`src/rtl/dram_request_arbiter.sv`:
```
// Fixed-priority arbiter serialising SPI / bus-read / bus-write DRAM requests onto one controller command channel.
// Optional grant statistics counters are compiled in when ARB_STATS_EN is defined.
module dram_request_arbiter #(
  parameter int STARVE_LIMIT   = 8,
  parameter int TIMEOUT_CYCLES = 1023,
  parameter int TO_W           = 10
) (
  input  logic        clock,
  input  logic        reset_L,
  input  logic        load_address_spi,
  input  logic        load_address_busread,
  input  logic        load_address_buswrite,
  input  logic        dram_read_enbl_spi,
  input  logic        dram_read_enbl_busread,
  input  logic        dram_write_enbl_spi,
  input  logic        dram_write_enbl_buswrite,
  input  logic [15:0] dram_writedata_spi,
  input  logic [15:0] dram_writedata_buswrite,
  output logic        ctl_cmd_valid,
  input  logic        ctl_cmd_ready,
  output logic [1:0]  ctl_cmd_type,
  output logic [1:0]  ctl_addr_sel,
  output logic [15:0] ctl_writedata,
  input  logic        ctl_done,
  input  logic [15:0] ctl_readdata,
  output logic        done_spi,
  output logic        done_busread,
  output logic        done_buswrite,
  output logic [15:0] dram_readdata,
  output logic [2:0]  overrun_err,
  output logic        timeout_err,
  output logic [1:0]  dbg_state
`ifdef ARB_STATS_EN
  ,
  output logic [15:0] grant_cnt_spi,
  output logic [15:0] grant_cnt_busread,
  output logic [15:0] grant_cnt_buswrite
`endif
);

  // Command channel: a command transfers on a cycle where ctl_cmd_valid and
  // ctl_cmd_ready are both high; valid and the command fields stay stable until then.
  typedef enum logic [1:0] {IDLE = 2'd0, ISSUE = 2'd1, WAIT_DONE = 2'd2} state_t;

  localparam int SC_W = $clog2(STARVE_LIMIT + 1);
  localparam logic [SC_W-1:0] STARVE_MAX = SC_W'(STARVE_LIMIT);
  localparam logic [SC_W-1:0] SC_ONE     = 1;
  localparam logic [TO_W-1:0] TO_LAST    = TO_W'(TIMEOUT_CYCLES - 1);
  localparam logic [TO_W-1:0] TO_ONE     = 1;

  localparam int P_SPI_LD = 0;
  localparam int P_SPI_WR = 1;
  localparam int P_SPI_RD = 2;
  localparam int P_BR_LD  = 3;
  localparam int P_BR_RD  = 4;
  localparam int P_BW_LD  = 5;
  localparam int P_BW_WR  = 6;

  localparam logic [1:0] T_LD = 2'd0;
  localparam logic [1:0] T_RD = 2'd1;
  localparam logic [1:0] T_WR = 2'd2;
  localparam logic [1:0] SEL_SPI = 2'd0;
  localparam logic [1:0] SEL_BR  = 2'd1;
  localparam logic [1:0] SEL_BW  = 2'd2;

  state_t            state_q, state_d;
  logic [6:0]        pend_q, pend_d;
  logic [15:0]       wdata_spi_q, wdata_spi_d;
  logic [15:0]       wdata_bw_q, wdata_bw_d;
  logic [SC_W-1:0]   starve_q, starve_d;
  logic [TO_W-1:0]   to_q, to_d;
  logic              valid_q, valid_d;
  logic [1:0]        type_q, type_d;
  logic [1:0]        sel_q, sel_d;
  logic [15:0]       cwdata_q, cwdata_d;
  logic [2:0]        done_q, done_d;
  logic [15:0]       rdata_q, rdata_d;
  logic [2:0]        ovr_q, ovr_d;
  logic              tmo_q, tmo_d;

  logic [6:0] strb;
  logic [6:0] clr;
  logic [6:0] ovr_hit;
  logic       grant;
  logic [1:0] win;
  logic       spi_pend, br_pend, bw_pend;

  assign strb = {dram_write_enbl_buswrite, load_address_buswrite,
                 dram_read_enbl_busread, load_address_busread,
                 dram_read_enbl_spi, dram_write_enbl_spi, load_address_spi};

  assign spi_pend = |pend_q[P_SPI_RD:P_SPI_LD];
  assign br_pend  = |pend_q[P_BR_RD:P_BR_LD];
  assign bw_pend  = |pend_q[P_BW_WR:P_BW_LD];

`ifdef ARB_STATS_EN
  logic [15:0] gcnt_spi_q, gcnt_spi_d;
  logic [15:0] gcnt_br_q, gcnt_br_d;
  logic [15:0] gcnt_bw_q, gcnt_bw_d;
`endif

  always_comb begin
    state_d  = state_q;
    clr      = '0;
    grant    = 1'b0;
    win      = SEL_SPI;
    valid_d  = valid_q;
    type_d   = type_q;
    sel_d    = sel_q;
    cwdata_d = cwdata_q;
    done_d   = '0;
    rdata_d  = rdata_q;
    tmo_d    = tmo_q;
    to_d     = to_q;
    starve_d = spi_pend ? starve_q : '0;

    case (state_q)
      IDLE: begin
        if (|pend_q) begin
          grant = 1'b1;
          if (spi_pend && (starve_q == STARVE_MAX || !(br_pend || bw_pend))) win = SEL_SPI;
          else if (bw_pend) win = SEL_BW;
          else win = SEL_BR;
          // Inside one requester: load, then write, then read.
          case (win)
            SEL_SPI: begin
              if (pend_q[P_SPI_LD]) begin
                type_d = T_LD;
                clr[P_SPI_LD] = 1'b1;
              end else if (pend_q[P_SPI_WR]) begin
                type_d = T_WR;
                cwdata_d = wdata_spi_q;
                clr[P_SPI_WR] = 1'b1;
              end else begin
                type_d = T_RD;
                clr[P_SPI_RD] = 1'b1;
              end
            end
            SEL_BR: begin
              if (pend_q[P_BR_LD]) begin
                type_d = T_LD;
                clr[P_BR_LD] = 1'b1;
              end else begin
                type_d = T_RD;
                clr[P_BR_RD] = 1'b1;
              end
            end
            default: begin
              if (pend_q[P_BW_LD]) begin
                type_d = T_LD;
                clr[P_BW_LD] = 1'b1;
              end else begin
                type_d = T_WR;
                cwdata_d = wdata_bw_q;
                clr[P_BW_WR] = 1'b1;
              end
            end
          endcase
          sel_d   = win;
          valid_d = 1'b1;
          state_d = ISSUE;
          if (win == SEL_SPI) starve_d = '0;
          else if (spi_pend && starve_q != STARVE_MAX) starve_d = starve_q + SC_ONE;
        end
      end
      ISSUE: begin
        if (ctl_cmd_ready) begin
          valid_d = 1'b0;
          to_d    = '0;
          state_d = WAIT_DONE;
        end
      end
      WAIT_DONE: begin
        if (ctl_done) begin
          case (sel_q)
            SEL_SPI: done_d[0] = 1'b1;
            SEL_BR:  done_d[1] = 1'b1;
            default: done_d[2] = 1'b1;
          endcase
          if (type_q == T_RD) rdata_d = ctl_readdata;
          state_d = IDLE;
        end else if (to_q == TO_LAST) begin
          tmo_d   = 1'b1;
          state_d = IDLE;
        end else begin
          to_d = to_q + TO_ONE;
        end
      end
      default: state_d = IDLE;
    endcase

    // A strobe landing on its own grant cycle is a fresh request, not an overrun.
    ovr_hit = strb & pend_q & ~clr;
    pend_d  = (pend_q & ~clr) | strb;
    ovr_d   = ovr_q | {|ovr_hit[P_BW_WR:P_BW_LD], |ovr_hit[P_BR_RD:P_BR_LD], |ovr_hit[P_SPI_RD:P_SPI_LD]};
    wdata_spi_d = (dram_write_enbl_spi && !ovr_hit[P_SPI_WR]) ? dram_writedata_spi : wdata_spi_q;
    wdata_bw_d  = (dram_write_enbl_buswrite && !ovr_hit[P_BW_WR]) ? dram_writedata_buswrite : wdata_bw_q;
  end

`ifdef ARB_STATS_EN
  always_comb begin
    gcnt_spi_d = gcnt_spi_q;
    gcnt_br_d  = gcnt_br_q;
    gcnt_bw_d  = gcnt_bw_q;
    if (grant && win == SEL_SPI && gcnt_spi_q != 16'hFFFF) gcnt_spi_d = gcnt_spi_q + 16'd1;
    if (grant && win == SEL_BR && gcnt_br_q != 16'hFFFF) gcnt_br_d = gcnt_br_q + 16'd1;
    if (grant && win == SEL_BW && gcnt_bw_q != 16'hFFFF) gcnt_bw_d = gcnt_bw_q + 16'd1;
  end

  always_ff @(posedge clock or negedge reset_L) begin
    if (!reset_L) begin
      gcnt_spi_q <= '0;
      gcnt_br_q  <= '0;
      gcnt_bw_q  <= '0;
    end else begin
      gcnt_spi_q <= gcnt_spi_d;
      gcnt_br_q  <= gcnt_br_d;
      gcnt_bw_q  <= gcnt_bw_d;
    end
  end

  assign grant_cnt_spi      = gcnt_spi_q;
  assign grant_cnt_busread  = gcnt_br_q;
  assign grant_cnt_buswrite = gcnt_bw_q;
`endif

  always_ff @(posedge clock or negedge reset_L) begin
    if (!reset_L) begin
      state_q     <= IDLE;
      pend_q      <= '0;
      wdata_spi_q <= '0;
      wdata_bw_q  <= '0;
      starve_q    <= '0;
      to_q        <= '0;
      valid_q     <= 1'b0;
      type_q      <= '0;
      sel_q       <= '0;
      cwdata_q    <= '0;
      done_q      <= '0;
      rdata_q     <= '0;
      ovr_q       <= '0;
      tmo_q       <= 1'b0;
    end else begin
      state_q     <= state_d;
      pend_q      <= pend_d;
      wdata_spi_q <= wdata_spi_d;
      wdata_bw_q  <= wdata_bw_d;
      starve_q    <= starve_d;
      to_q        <= to_d;
      valid_q     <= valid_d;
      type_q      <= type_d;
      sel_q       <= sel_d;
      cwdata_q    <= cwdata_d;
      done_q      <= done_d;
      rdata_q     <= rdata_d;
      ovr_q       <= ovr_d;
      tmo_q       <= tmo_d;
    end
  end

  assign ctl_cmd_valid = valid_q;
  assign ctl_cmd_type  = type_q;
  assign ctl_addr_sel  = sel_q;
  assign ctl_writedata = cwdata_q;
  assign done_spi      = done_q[0];
  assign done_busread  = done_q[1];
  assign done_buswrite = done_q[2];
  assign dram_readdata = rdata_q;
  assign overrun_err   = ovr_q;
  assign timeout_err   = tmo_q;
  assign dbg_state     = state_q;

endmodule
```
`config.mk`:
```
export PLATFORM = asap7
export DESIGN_NAME = dram_request_arbiter
export DESIGN_NICKNAME = d
export VERILOG_FILES = /design/src/rtl/dram_request_arbiter.sv
export SDC_FILE = /design/constraint.sdc
export NUM_CORES = 1
export LEC_CHECK = 0
export ABC_AREA = 1
export BUFFER_PORTS_ARGS = -buffer_cell BUFx2_ASAP7_75t_R
export CAP_MARGIN = 20
export CORE_ASPECT_RATIO = 1.5
export CORE_UTILIZATION = 55
export CORNER = TC
export DETAILED_ROUTE_END_ITERATION = 8
export GPL_TIMING_DRIVEN = 0
export PLACE_DENSITY = 0.8
export SYNTH_ARGS = -nofsm -noshare
export SYNTH_HDL_FRONTEND = slang
export SYNTH_SLANG_ARGS = --single-unit
export TNS_END_PERCENT = 30
```
`constraint.sdc`:
```
# times in ps, capacitances in fF
create_clock -name clock -period 895 [get_ports clock]
set_clock_uncertainty 5 [all_clocks]
set_input_delay 179 -clock clock [delete_from_list [all_inputs] [get_ports clock]]
set_output_delay 179 -clock clock [all_outputs]
set_load 3 [all_outputs]
```
# After elaboration in Yosys (flattened, before gate mapping)
# Index checks and enable logic that the tools add are counted.
word_totals:
  output_inout_bits: 46
  register_bits: 99
  word_cells: 118
classes:
  bitwise_logic: 8
  reduce_logical: 30
  n_eq_ne: 16
  mux: 48
  n_addsub: 2
ops:
  columns: ["operator", "n"]
  rows:
  - ["16-bit 2-to-1 mux", 3]
  - ["16-bit one-hot mux with 2 select lines", 1]
  - ["10-bit 2-to-1 mux", 3]
  - ["2-bit 2-to-1 mux", 14]
  - ["7-bit AND", 3]
  - ["4-bit 2-to-1 mux", 5]
  - ["10-bit one-hot mux with 2 select lines", 1]
  - ["7-bit 2-to-1 mux", 2]
  - ["1-bit 2-to-1 mux", 13]
  - ["2-bit != test, second input constant", 6]
  - ["3-bit AND reduction", 4]
  - ["2-bit OR reduction", 6]
  - ["10-bit by 1-bit adder with 10-bit output, second input constant", 1]
  - ["10-bit equality test, second input constant", 1]
  - ["3-bit 2-to-1 mux", 3]
  - ["2-bit by 1-bit equality test with 1-bit output, second input constant", 4]
  - ["7-bit inverter", 1]
  - ["7-bit OR", 1]
  - ["7-bit OR reduction", 1]
  - ["2-bit logical NOT", 3]
  - ["2-bit one-hot mux with 3 select lines", 1]
  - ["6-bit AND reduction", 1]
  - ["3-bit OR reduction", 2]
  - ["4-bit by 1-bit adder with 4-bit output, second input constant", 1]
  - ["15 further kinds", 23]

# Longest topological paths before layout
# Gate-level depths: netlist of the first run.
logic_depth:
  word_depth: 17
  ltp_mapped: 10
  mapped_depth_nobuf: 9

# Least setup slack after synthesis of the first run
# Ideal clock, no wire load.
synth_path:
  path_type: "input port to flip-flop"
  from: "input ctl_done"
  to: "register rdata_q[2], in the netlist dram_readdata[2]"
  t_arrival_ps: 329.4
  slack_ps: 552.0
  path_stages: 5
  required_ps: 881.4
  path_cell_list: "AND3x1 AND3x1 BUFx2 NOR2x1 AO21x1"
synth_between:
  elab_chain_len: 1
synth_lines:
  columns: ["item", "line_no", "text"]
  rows:
  - ["start: declaration", "24", "input logic ctl_done,"]
  - ["3-bit AND reduction (no line)", null, null]
  - ["end signal: assignment", "255", "rdata_q <= rdata_d;"]
  - ["end: declaration", "77", "logic [15:0] rdata_q, rdata_d;"]
# No other way between the ends.
# A chain may end at the register's enable or synchronous reset.

# Final worst setup path of the first run
layout_path:
  from: "register state_q[0], in the netlist dbg_state[0]"
  to: "output dbg_state[0]"
layout_rtl:
  columns: ["item", "line_no", "text"]
  rows:
  - ["start: declaration", "66", "state_t state_q, state_d;"]
  - ["start signal: assignment", "244", "state_q <= state_d;"]
  - ["end: declaration", "32", "output logic [1:0] dbg_state"]
# No word-level cell between the ends.

==> metrics.log, run 1 <==
[metrics] # Post-CTS Setup Buffers: 0
[metrics] clock-pin slew reported for the worst setup and hold paths after clock tree synthesis: 28 ps
[metrics] final-layout fill cell count: 722
[metrics] placed instance area: 91.9 sq um
[metrics] total global-route track usage: 9.10%
[metrics] number of buffer and inverter stages on the critical path: 2
[metrics] final critical-path share of the clock period: 43.4%
[metrics] placed insts: 850
[metrics] area enclosed by the die boundary: 190 sq um
[metrics] cell family with most CP delay: flip-flops
[metrics] count of nets after finishing: 814
[metrics] Iter 0 DRT Violations: 122
[metrics] launch point of the worst path: dbg_state[0]
[metrics] capture point of the worst reg-to-reg path: ctl_writedata[11]
[metrics] crit path max-delay cell type: DFFASRHQNx1_ASAP7_75t_R
[metrics] root buffer cell: BUFx4_ASAP7_75t_R
[metrics] pwr dens: 4720 nW/um^2
[metrics] portion of the post-synthesis area used by sequential elements: 49.3%
[metrics] summed negative setup slack over all endpoints: 0 ps
[metrics] storage element area: 37.5 sq um
[metrics] Hold Buf Count CTS: 0
[metrics] via count of the first global-routing pass: 4947
[metrics] CP max FO: 4
[metrics] Hold Fails Final Rpt: 0
[metrics] count of vias placed by the detailed router: 5030
[metrics] Worst EP arrival: 204 ps
[metrics] Initial Util: 55.6%
[metrics] placeable core area: 137 sq um
[metrics] Largest stage delay, worst path: 80 ps
[metrics] leakage power summed over all cells: 66.3 nW
[metrics] # Max-Cap Violations: 0
[metrics] run status: complete, no violations
[metrics] number of port buffers: 104
[metrics] post-DP HPWL: 1110 um
[metrics] final core utilization: 68.4%
[metrics] worst setup path endpoint: dbg_state[0]
[metrics] cells resized by post-CTS repair: 0
[metrics] wirelength, routed: 1340 um
[metrics] path class of the lowest-slack min-delay path: flop to flop
[metrics] total clock buffers created by CTS: 9
[metrics] Antenna Diode Count: 0
[metrics] class of the most critical setup path: flop to output port
[metrics] total area of multi-input combinational cells: 31.8 sq um
[metrics] Max Clk Rate: 2.57 GHz
[metrics] cell area after synthesis: 76.1 sq um
[metrics] R2R setup slack: 529 ps
[metrics] clock insertion delay at the later pin of the skew report: 67 ps
[metrics] Cell Count, Final, Fillers Out: 866
[metrics] syn avg cell area: 0.141 sq um
[metrics] logic depth of the worst register-to-register path: 8
[metrics] cell taking the most area after synthesis: DFFASRHQNx1_ASAP7_75t_R
[metrics] count of pins over their slew limit: 0
[metrics] via count normalized by instance count: 5.81
[metrics] synth top area cells: DFFASRHQNx1_ASAP7_75t_R 49%, OAI21x1_ASAP7_75t_R 10%, NAND2x1_ASAP7_75t_R 9.2%, INVx1_ASAP7_75t_R 6.3%, NOR2x1_ASAP7_75t_R 5.9%
[metrics] Routed wire per std cell: 1.55 um
[metrics] Slew HR: 66.3%
[metrics] number of ports placed on the die boundary: 105
[metrics] final antenna-violating net count: 0
[metrics] Die Width: 11.6 um
[metrics] fraction of final layout cells sized beyond drive strength 1: 23.3%
[metrics] count of warnings emitted by yosys: 1
[metrics] clock tree from TritonCTS: done
[metrics] drc violations: 0
[metrics] routability-driven placement congestion ratio: 0.564
[metrics] kind of start point of the critical path: flop
[metrics] post-synthesis cell type count: 27
[metrics] largest vdd supply drop: 0.00150 V
[metrics] largest net degree at the start of global routing: 46
[metrics] minimum period implied by the final worst setup slack: 388 ps
[metrics] Initial DRT Pass Iterations: 3
[metrics] # rows: 53
[metrics] global-route congestion overflow total: 0
[metrics] htree depth: 3
[metrics] number of clock sinks: 99
[metrics] synth-to-layout area growth: 23.0%
[metrics] Max Buffers Root-to-Sink: 2
[metrics] Synth Register Bits: 99
[metrics] Tot Pwr: 0.000442 W
[metrics] Reg-to-Reg Start: pend_q[5]
[metrics] worst-path cell chain: INVx1, BUFx2
[metrics] required time at the endpoint of the critical path: 711 ps
[metrics] cell count after synthesis: 540
[metrics] Tightest Pin Transition: 108 ps
[metrics] RSZ-0062 raised after global routing: no
[metrics] summed area of non-filler cells in the final layout: 93.6 sq um
[metrics] global-route wire length before repair: 2270 um
[metrics] area fraction of the dominant cell type after synthesis: 49.3%
[metrics] endpoints failing setup: 0
[metrics] logic depth of the worst path, buffers included: 2
[metrics] critical path capture point type: output port
[metrics] Die Y-Extent: 16.4 um
[area by class of cell]
| type | count | share of cell area (%) |
|---|---|---|
| sequential | 99 | 40.1 |
| multi-input combinational | 312 | 34.0 |
| timing repair buffer | 106 | 9.05 |
| inverter | 109 | 5.10 |
| tie | 99 | 4.63 |
| tap | 106 | 3.30 |
| buffer | 19 | 2.09 |
| clock buffer | 11 | 1.25 |
| clock inverter | 5 | 0.483 |
[cells in the final DEF (no fill, tap or decap), types with 4 or more instances in the layout]
cell,count
DFFASRHQNx1_ASAP7_75t_R,99
AO21x1_ASAP7_75t_R,44
NAND2x2_ASAP7_75t_R,20
NAND3x1_ASAP7_75t_R,6
OAI21x1_ASAP7_75t_R,65
NOR2x1_ASAP7_75t_R,51
AND2x2_ASAP7_75t_R,4
OA21x2_ASAP7_75t_R,6
TIEHIx1_ASAP7_75t_R,99
INVx1_ASAP7_75t_R,109
BUFx3_ASAP7_75t_R,4
NAND2x1_ASAP7_75t_R,80
AND3x1_ASAP7_75t_R,8
OR3x1_ASAP7_75t_R,5
BUFx2_ASAP7_75t_R,114
BUFx4_ASAP7_75t_R,9
BUFx6f_ASAP7_75t_R,4
AOI21x1_ASAP7_75t_R,11
[layer usage]
layer | wire length (um) | GRT usage [%]
M4 | 129 | 2.98
M3 | 732 | 20.8
M6 | 0 | 0
M5 | 47 | 2.66
M2 | 432 | 17.8
M7 | 0 | 0
[flip-flops by register name (all words and copies together), names as in the netlist, 3 cells and up]
| signal | count |
|---|---|
| ctl_writedata | 16 |
| dram_readdata | 16 |
| to_q | 10 |
| wdata_spi_q | 16 |
| done_q | 3 |
| overrun_err | 3 |
| wdata_bw_q | 16 |
| starve_q | 4 |
| pend_q | 7 |
[how the worst min path moves through the flow]
stage	slack [ps]	depth (start not counted)	startpoint	to
2_1_floorplan	51	1	to_q[3]	to_q[3]
3_3_place_gp	53	1	to_q[3]	to_q[3]
3_5_place_dp	54	1	wdata_bw_q[2]	wdata_bw_q[2]
4_1_cts	53	1	wdata_bw_q[2]	wdata_bw_q[2]
5_1_grt	54	1	wdata_bw_q[10]	wdata_bw_q[10]
6_report	52	1	wdata_bw_q[2]	wdata_bw_q[2]
[metrics by stage]
step	setup WS, ps	hold WS, ps
2_1_floorplan	552	51.0
4_1_cts	504	52.6
6_report	507	51.8
3_5_place_dp	517	53.9
5_1_grt	496	53.7
3_3_place_gp	521	53.2
[cell usage after synthesis, drive strengths merged]
library cell  number
AND2               4
AND3               8
AND4               2
AO21              45
AO31               1
AOI21             11
BUF               19
DFFASRHQN         99
INV              109
NAND2            100
NAND3              6
NOR2              52
NOR3               3
OA21               6
OAI21             65
OAI22              1
OR2                2
OR3                5
TIEHI              1
XNOR2              1
[cell families (layout without fill, tap and decap cells)]
group,Yosys count,after routing,synth area share [%]
buf+inv,128,250,8.83
other cells,1,99,0.0575
flops,99,99,49.3
simple gates,182,182,23.4
compound gates,129,129,18.1
xor+xnor,1,1,0.211
[power breakdown]
group / total (W) / switching [W] / leakage [nW] / internal, W
sequential: 0.000168 / 0.0000219 / 16.8 / 0.000146
clock: 0.0000706 / 0.0000447 / 1.92 / 0.0000259
combinational: 0.000203 / 0.000124 / 47.6 / 0.0000796
Power figures use the tool's default switching activity.
==> run 2, diff against run 1 <==
--- a/config.mk
+++ b/config.mk
@@ -9,11 +9,11 @@
 export BUFFER_PORTS_ARGS = -buffer_cell BUFx2_ASAP7_75t_R
 export CAP_MARGIN = 20
 export CORE_ASPECT_RATIO = 1.5
-export CORE_UTILIZATION = 55
+export CORE_UTILIZATION = 51
 export CORNER = TC
 export DETAILED_ROUTE_END_ITERATION = 8
 export GPL_TIMING_DRIVEN = 0
-export PLACE_DENSITY = 0.8
+export PLACE_DENSITY = 0.78
 export SYNTH_ARGS = -nofsm -noshare
 export SYNTH_HDL_FRONTEND = slang
 export SYNTH_SLANG_ARGS = --single-unit
==> constraint.sdc (replaced) <==
# times in ps, capacitances in fF
create_clock -name clock -period 340 [get_ports clock]
set_clock_uncertainty 5 [all_clocks]
set_input_delay 68 -clock clock [delete_from_list [all_inputs] [get_ports clock]]
set_output_delay 68 -clock clock [all_outputs]
set_load 3 [all_outputs]
==> run 2 against run 1 <==
  * Non-clock buffer count rose by 8
  * Register-to-register slack got worse by 510 ps
  * Final area rose by 1.2%
  * Worst hold slack got worse by 44 ps
  * Global-route usage fell by 0.20 points
  * Via count rose by 0.24%
  * Count of clock-buffer cells in the layout rose by 1
  * Sequential share of layout area fell by 0.46 points
  * Die area rose by 6.7%
  * Critical path depth rose by 6
  * Critical endpoint is now ctl_writedata[13]
==> metrics.log, run 2 (synthesis results as in run 1) <==
[metrics] root buffer cell: BUFx4_ASAP7_75t_R
[metrics] Max Clk Rate: 3.08 GHz
[metrics] M4 wire len: 110 um
[metrics] Die Y-Extent: 17.0 um
[metrics] internal power: 0.000685 W
[metrics] placeable core area: 148 sq um
[metrics] pwr dens: 12600 nW/um^2
[metrics] M2 layer wirelength in the final routing: 455 um
[metrics] Initial Util: 51.6%
[metrics] number of port buffers: 104
[metrics] worst-path cell chain: AND2x2, NAND2x2, OAI21x1, AND2x2, AOI21x1, BUFx6f, OAI21x1, NAND2x2
[metrics] Iter 0 DRT Violations: 76
[metrics] crit path max-delay cell type: DFFASRHQNx1_ASAP7_75t_R
[metrics] Hold Fails Final Rpt: 0
[metrics] Slew HR: 74.3%
[metrics] largest net degree at the start of global routing: 48
[metrics] minimum period implied by the final worst setup slack: 325 ps
[metrics] switching share of total power: 42.5%
[metrics] fraction of final layout cells sized beyond drive strength 1: 24.2%
[metrics] net switching power: 0.000506 W
[metrics] Worst EP arrival: 369 ps
[metrics] RSZ-0062 raised after global routing: no
[metrics] Initial DRT Pass Iterations: 4
[metrics] worst setup path endpoint: ctl_writedata[13]
[metrics] wirelength, routed: 1380 um
[metrics] kind of start point of the critical path: flop
[metrics] wire length on M3: 764 um
[metrics] endpoints failing setup: 0
[metrics] Tightest Pin Transition: 82.4 ps
[metrics] Hold Slack: 8.25 ps
[metrics] final critical-path share of the clock period: 95.6%
[metrics] via count of the first global-routing pass: 5184
[metrics] fraction of power consumed by combinational cells: 46.3%
[metrics] Largest stage delay, worst path: 75 ps
[metrics] most common library cell in the layout ignoring fill and taps: BUFx2_ASAP7_75t_R
[metrics] number of buffer and inverter stages on the critical path: 1
[metrics] clock insertion delay at the later pin of the skew report: 67 ps
[metrics] count of vias placed by the detailed router: 5042
[metrics] R2R setup slack: 15 ps
[metrics] run status: complete, no violations
[metrics] via count normalized by instance count: 5.74
[metrics] drc violations: 0
[metrics] class of the most critical setup path: flop to flop
[metrics] critical path capture point type: flop
[metrics] # Max-Cap Violations: 0
[metrics] leakage power summed over all cells: 68.1 nW
[metrics] area enclosed by the die boundary: 203 sq um
[metrics] global-route wire length before repair: 2380 um
[metrics] launch point of the worst path: pend_q[1]
[metrics] Die Width: 12.0 um
[metrics] count of pins over their slew limit: 0
[metrics] Max Buffers Root-to-Sink: 2
[metrics] total global-route track usage: 8.89%
[metrics] summed negative setup slack over all endpoints: 0 ps
[metrics] number of ports placed on the die boundary: 105
[metrics] total clock buffers created by CTS: 9
[metrics] Routed wire per std cell: 1.57 um
[metrics] logic depth of the worst register-to-register path: 8
[metrics] count of nets after finishing: 822
[metrics] final-layout fill cell count: 749
[metrics] synth-to-layout area growth: 24.4%
[metrics] CP max FO: 10
[metrics] global-route congestion overflow total: 0
[metrics] path class of the lowest-slack min-delay path: input pin to flop
[metrics] most frequent cells in the layout: 114 x BUFx2_ASAP7_75t_R, 109 x INVx1_ASAP7_75t_R, 99 x DFFASRHQNx1_ASAP7_75t_R, 99 x TIEHIx1_ASAP7_75t_R, 79 x NAND2x1_ASAP7_75t_R
[metrics] Reg-to-Reg Start: pend_q[1]
[metrics] required time at the endpoint of the critical path: 384 ps
[metrics] routability-driven placement congestion ratio: 0.567
[metrics] number of clock sinks: 99
[metrics] # rows: 55
[metrics] Antenna Diode Count: 0
[metrics] clock-pin slew reported for the worst setup and hold paths after clock tree synthesis: 31 ps
[metrics] clock tree from TritonCTS: done
[metrics] post-DP HPWL: 1130 um
[metrics] clock share of power: 16.8%
[metrics] capture point of the worst reg-to-reg path: ctl_writedata[13]
[metrics] final antenna-violating net count: 0
[metrics] sequential share of power: 36.9%
[metrics] cell family with most CP delay: simple AND/OR/NAND/NOR gates
[metrics] htree depth: 3
[metrics] largest vdd supply drop: 0.00428 V
[metrics] logic depth of the worst path, buffers included: 8
[run 2: worst min path at each step]
stage                     startpoint  depth (start not counted)  slack [ps]                 to
5_1_grt        dram_writedata_spi[7]                          3           5     wdata_spi_q[7]
3_3_place_gp                 to_q[3]                          1          53            to_q[3]
6_report       dram_writedata_spi[9]                          3           8     wdata_spi_q[9]
2_1_floorplan                reset_L                          0          42    ctl_addr_sel[0]
3_5_place_dp          wdata_bw_q[15]                          1          54     wdata_bw_q[15]
4_1_cts                      reset_L                          2           2  dram_readdata[12]
[run 2: final cells by class]
| class | instances | area, sq um | area share, % |
|---|---|---|---|
| timing repair buffer | 114 | 9.20 | 9.72 |
| clock inverter | 4 | 0.379 | 0.400 |
| inverter | 109 | 4.77 | 5.04 |
| sequential | 99 | 37.5 | 39.6 |
| multi-input combinational | 312 | 31.9 | 33.7 |
| buffer | 19 | 1.98 | 2.09 |
| tap | 110 | 3.21 | 3.39 |
| clock buffer | 12 | 1.40 | 1.48 |
| tie | 99 | 4.33 | 4.57 |
[run 2: layer usage]
| metal | global-route usage (%) | share of wire [%] | vias to the layer above |
|---|---|---|---|
| M5 | 2.73 | 3.3 | 0 |
| M7 | 0 | 0 | - |
| M4 | 2.83 | 8.0 | 46 |
| M3 | 20.0 | 55 | 230 |
| M6 | 0 | 0 | 0 |
| M1 | - | - | 1998 |
| M2 | 17.7 | 33 | 2768 |
[run 2: tightest hold or removal path, delay by kind of cell]
| kind | cells | cell delay, ps |
|---|---|---|
| compound gates | 1 | 8 |
| buf+inv | 2 | 23 |
[run 2: what timing repair did]
action,CTS,global route
setup buffers,5,1
hold endpoints to repair,8,7
cloned,0,0
resized for setup,0,3
pin swaps,2,0
hold buffers,1,1
setup endpoints to repair,37,21
[run 2: power by group through the flow]
stage	combinational, W	clock [W]	sequential [W]
after floorplan	0.000439	0	0.000445
after global routing	0.000580	0.000211	0.000445
after detailed placement	0.000540	0	0.000453
after global placement	0.000527	0	0.000452
final	0.000552	0.000200	0.000440
after CTS	0.000553	0.000202	0.000441
[run 2: through the flow]
| stage | std cells | area (sq um) | power [W] | setup slack, ps | util (%) |
|---|---|---|---|---|---|
| floorplan | 638 | 80.4 | 0.000885 | 9.76 | - |
| CTS | 876 | 94.4 | 0.00120 | 4.48 | 64.0 |
| detailed placement | 854 | 92.1 | 0.000993 | -27.5 | 62.4 |
| finish | 878 | 94.7 | 0.00119 | 14.8 | 64.2 |
| global route | 878 | 94.7 | 0.00124 | 6.39 | 64.2 |
| global placement | 852 | 91.2 | 0.000979 | -20.0 | 61.8 |
==> run 3, diff against run 2 <==
--- a/config.mk
+++ b/config.mk
@@ -5,14 +5,12 @@
 export SDC_FILE = /design/constraint.sdc
 export NUM_CORES = 1
 export LEC_CHECK = 0
-export ABC_AREA = 1
 export BUFFER_PORTS_ARGS = -buffer_cell BUFx2_ASAP7_75t_R
 export CAP_MARGIN = 20
 export CORE_ASPECT_RATIO = 1.5
 export CORE_UTILIZATION = 51
 export CORNER = TC
 export DETAILED_ROUTE_END_ITERATION = 8
-export GPL_TIMING_DRIVEN = 0
 export PLACE_DENSITY = 0.78
 export SYNTH_ARGS = -nofsm -noshare
 export SYNTH_HDL_FRONTEND = slang
==> run 3 against run 2 <==
  * Via count fell by 4.1%
  * Sequential share of layout area up 4.1 points
  * Utilization increased by 0.13 points
  * Largest power group unchanged
  * Highest routed layer unchanged
==> metrics.log, run 3 <==
[metrics] count of vias placed by the detailed router: 4836
[metrics] logic depth of the worst path, buffers included: 7
[metrics] routability-driven placement congestion ratio: 0.529
[metrics] # rows: 52
[metrics] RSZ-0062 raised after global routing: no
[metrics] class of the most critical setup path: flop to flop
[metrics] leakage power summed over all cells: 58.3 nW
[metrics] final critical-path share of the clock period: 91.6%
[metrics] global-route M2 utilization: 18.9%
[metrics] Async S/R FF share, synth: 100%
[metrics] portion of the post-synthesis area used by sequential elements: 53.8%
[metrics] cell area after synthesis: 69.8 sq um
[metrics] Die Y-Extent: 16.3 um
[metrics] cell family with most CP delay: compound AO/OA/AOI/OAI gates
[metrics] largest vdd supply drop: 0.00380 V
[metrics] grt M3 use: 17.8%
[metrics] post-synthesis cell type count: 34
[metrics] top_reg_cell synth: DFFASRHQNx1_ASAP7_75t_R
[metrics] crit-path most repeated cell: BUFx3_ASAP7_75t_R
[metrics] M4 track utilization from global routing: 2.87%
[metrics] most common library cell in the layout ignoring fill and taps: BUFx2_ASAP7_75t_R
[metrics] Routed wire per std cell: 1.67 um
[metrics] Tightest Pin Transition: 126 ps
[metrics] count of nets after finishing: 734
[metrics] most frequent cells in the layout: 103 x BUFx2_ASAP7_75t_R, 99 x DFFASRHQNx1_ASAP7_75t_R, 99 x TIEHIx1_ASAP7_75t_R
[metrics] clock insertion delay at the later pin of the skew report: 67 ps
[metrics] placeable core area: 133 sq um
[metrics] minimum period implied by the final worst setup slack: 311 ps
[metrics] Reg-to-Reg Start: pend_q[3]
[metrics] clock-pin slew reported for the worst setup and hold paths after clock tree synthesis: 30 ps
[metrics] wirelength, routed: 1310 um
[metrics] area fraction of the dominant cell type after synthesis: 53.8%
[metrics] Synth top cells by count: 99 x DFFASRHQNx1_ASAP7_75t_R, 75 x INVx1_ASAP7_75t_R, 47 x AND3x1_ASAP7_75t_R
[metrics] Antenna Diode Count: 0
[metrics] summed negative setup slack over all endpoints: 0 ps
[metrics] CP max FO: 19
[metrics] fraction of final layout cells sized beyond drive strength 1: 29.7%
[metrics] Initial Util: 52.3%
[metrics] most common cell in the netlist: DFFASRHQNx1_ASAP7_75t_R
[metrics] via count of the first global-routing pass: 4692
[metrics] endpoints failing setup: 0
[metrics] largest net degree at the start of global routing: 47
[metrics] global-route wire length before repair: 2170 um
[metrics] worst-path cell chain: AND3x2, AO32x2, BUFx3, NAND2x1, BUFx3, AO21x1, OAI21x1
[metrics] number of ports placed on the die boundary: 105
[metrics] htree depth: 3
[metrics] run status: complete, no violations
[metrics] Hold Fails Final Rpt: 0
[metrics] number of port buffers: 104
[metrics] Tot Pwr: 0.00116 W
[metrics] Worst EP arrival: 353 ps
[metrics] critical path capture point type: flop
[metrics] Cell Count, Final, Fillers Out: 784
[metrics] placed insts: 768
[metrics] cells resized by post-CTS repair: 0
[metrics] Max Clk Rate: 3.21 GHz
[metrics] root buffer cell: BUFx4_ASAP7_75t_R
[metrics] Max Buffers Root-to-Sink: 2
[metrics] drc violations: 0
[metrics] R2R setup slack: 29 ps
[metrics] total clock buffers created by CTS: 9
[metrics] pwr dens: 13500 nW/um^2
[metrics] # Post-CTS Setup Buffers: 0
[metrics] count of warnings emitted by yosys: 1
[metrics] kind of start point of the critical path: flop
[metrics] path class of the lowest-slack min-delay path: input pin to async pin
[metrics] Initial DRT Pass Iterations: 4
[metrics] count of pins over their slew limit: 0
[metrics] most heavily used metal layer in global routing: M2
[metrics] number of buffer and inverter stages on the critical path: 2
[metrics] Largest stage delay, worst path: 71 ps
[metrics] cell taking the most area after synthesis: DFFASRHQNx1_ASAP7_75t_R
[metrics] final antenna-violating net count: 0
[metrics] via count normalized by instance count: 6.17
[metrics] total global-route track usage: 8.68%
[metrics] Slew HR: 60.6%
[metrics] required time at the endpoint of the critical path: 382 ps
[metrics] syn avg cell area: 0.147 sq um
[metrics] Hold Buf Count CTS: 0
[metrics] post-DP HPWL: 1030 um
[metrics] crit path max-delay cell type: DFFASRHQNx1_ASAP7_75t_R
[metrics] Die Width: 11.6 um
[metrics] synth top area cells: DFFASRHQNx1_ASAP7_75t_R 54%, AND3x1_ASAP7_75t_R 5.9%, OA21x2_ASAP7_75t_R 5.9%, NAND2x1_ASAP7_75t_R 5.4%, AO21x1_ASAP7_75t_R 4.8%
[metrics] cell count after synthesis: 476
[metrics] synth-to-layout area growth: 22.9%
[metrics] logic depth of the worst register-to-register path: 7
[metrics] clock tree from TritonCTS: done
[metrics] number of clock sinks: 99
[metrics] area enclosed by the die boundary: 189 sq um
[metrics] capture point of the worst reg-to-reg path: ctl_writedata[15]
[metrics] # Max-Cap Violations: 0
[metrics] Synth Register Bits: 99
[metrics] Iter 0 DRT Violations: 112
[metrics] global-route congestion overflow total: 0
==> run 3: changes by cell type in the layout (fill, tap and decap cells not counted), sizes merged, moves of 7 or more <==
cell   delta
AND3     +40
AO21      -7
AOI21     -7
BUF      -17
INV      -34
NAND2    -56
NOR2     -42
OA21     +34
OAI21    -45
OR3      +21
==> run 3: how the worst max path moves through the flow <==
stage	slack (ps)	end	from
finish	29	ctl_writedata[15]	pend_q[3]
detailed placement	35	ctl_writedata[15]	pend_q[3]
global route	23	ctl_writedata[15]	pend_q[3]
global placement	40	ctl_writedata[13]	pend_q[3]
floorplan	34	ctl_writedata[10]	pend_q[2]
CTS	30	ctl_writedata[15]	pend_q[3]
==> run 3: final cells by class <==
cell class,instances,area (sq um)
fillers,700,47.7
flip-flops and latches,99,37.5
multi-input cells,273,26.4
repair buffers,117,8.91
tie cells,99,4.33
inverters,76,3.34
well taps,104,3.03
clock buffers,11,1.27
clock inverters,5,0.933
==> run 3: routing by layer <==
| layer | vias to the layer above | part of all wire [%] | wire, um |
|---|---|---|---|
| M4 | 46 | 11 | 141 |
| M6 | 0 | 0 | 0 |
| M3 | 286 | 51 | 664 |
| M2 | 2649 | 34 | 451 |
| M7 | - | 0 | 0 |
| M1 | 1855 | - | - |
| M5 | 0 | 3.9 | 51 |
==> run 3: power by group <==
part / switching, W / internal (W) / leakage, nW / total [W]
combinational: 0.000259 / 0.000227 / 38.9 / 0.000486
clock: 0.000121 / 0.0000772 / 2.19 / 0.000198
sequential: 0.0000689 / 0.000408 / 17.2 / 0.000477
==> run 3: metrics by stage <==
| stage | util, % | area (sq um) | hold WS (ps) | setup slack (ps) |
|---|---|---|---|---|
| global placement | 62.6 | 83.6 | 50.7 | 40.1 |
| global route | 64.3 | 85.8 | 0.284 | 22.7 |
| detailed placement | 62.6 | 83.6 | 52.1 | 35.1 |
| finish | 64.3 | 85.8 | 3.58 | 28.6 |
| CTS | 64.3 | 85.8 | 5.12 | 30.2 |
| floorplan | - | 74.1 | 41.8 | 34.0 |
==> run 3: kinds of logic (layout without fill, tap and decap cells) <==
kind of cell,Yosys count,in the layout,share of synthesized area (%)
XOR/XNOR,3,3,0.690
AND/OR/NAND/NOR,158,158,20.5
buffers and inverters,103,209,8.27
flip-flops,99,99,53.8
AO/OA/AOI/OAI,112,112,16.7
other,1,99,0.0627
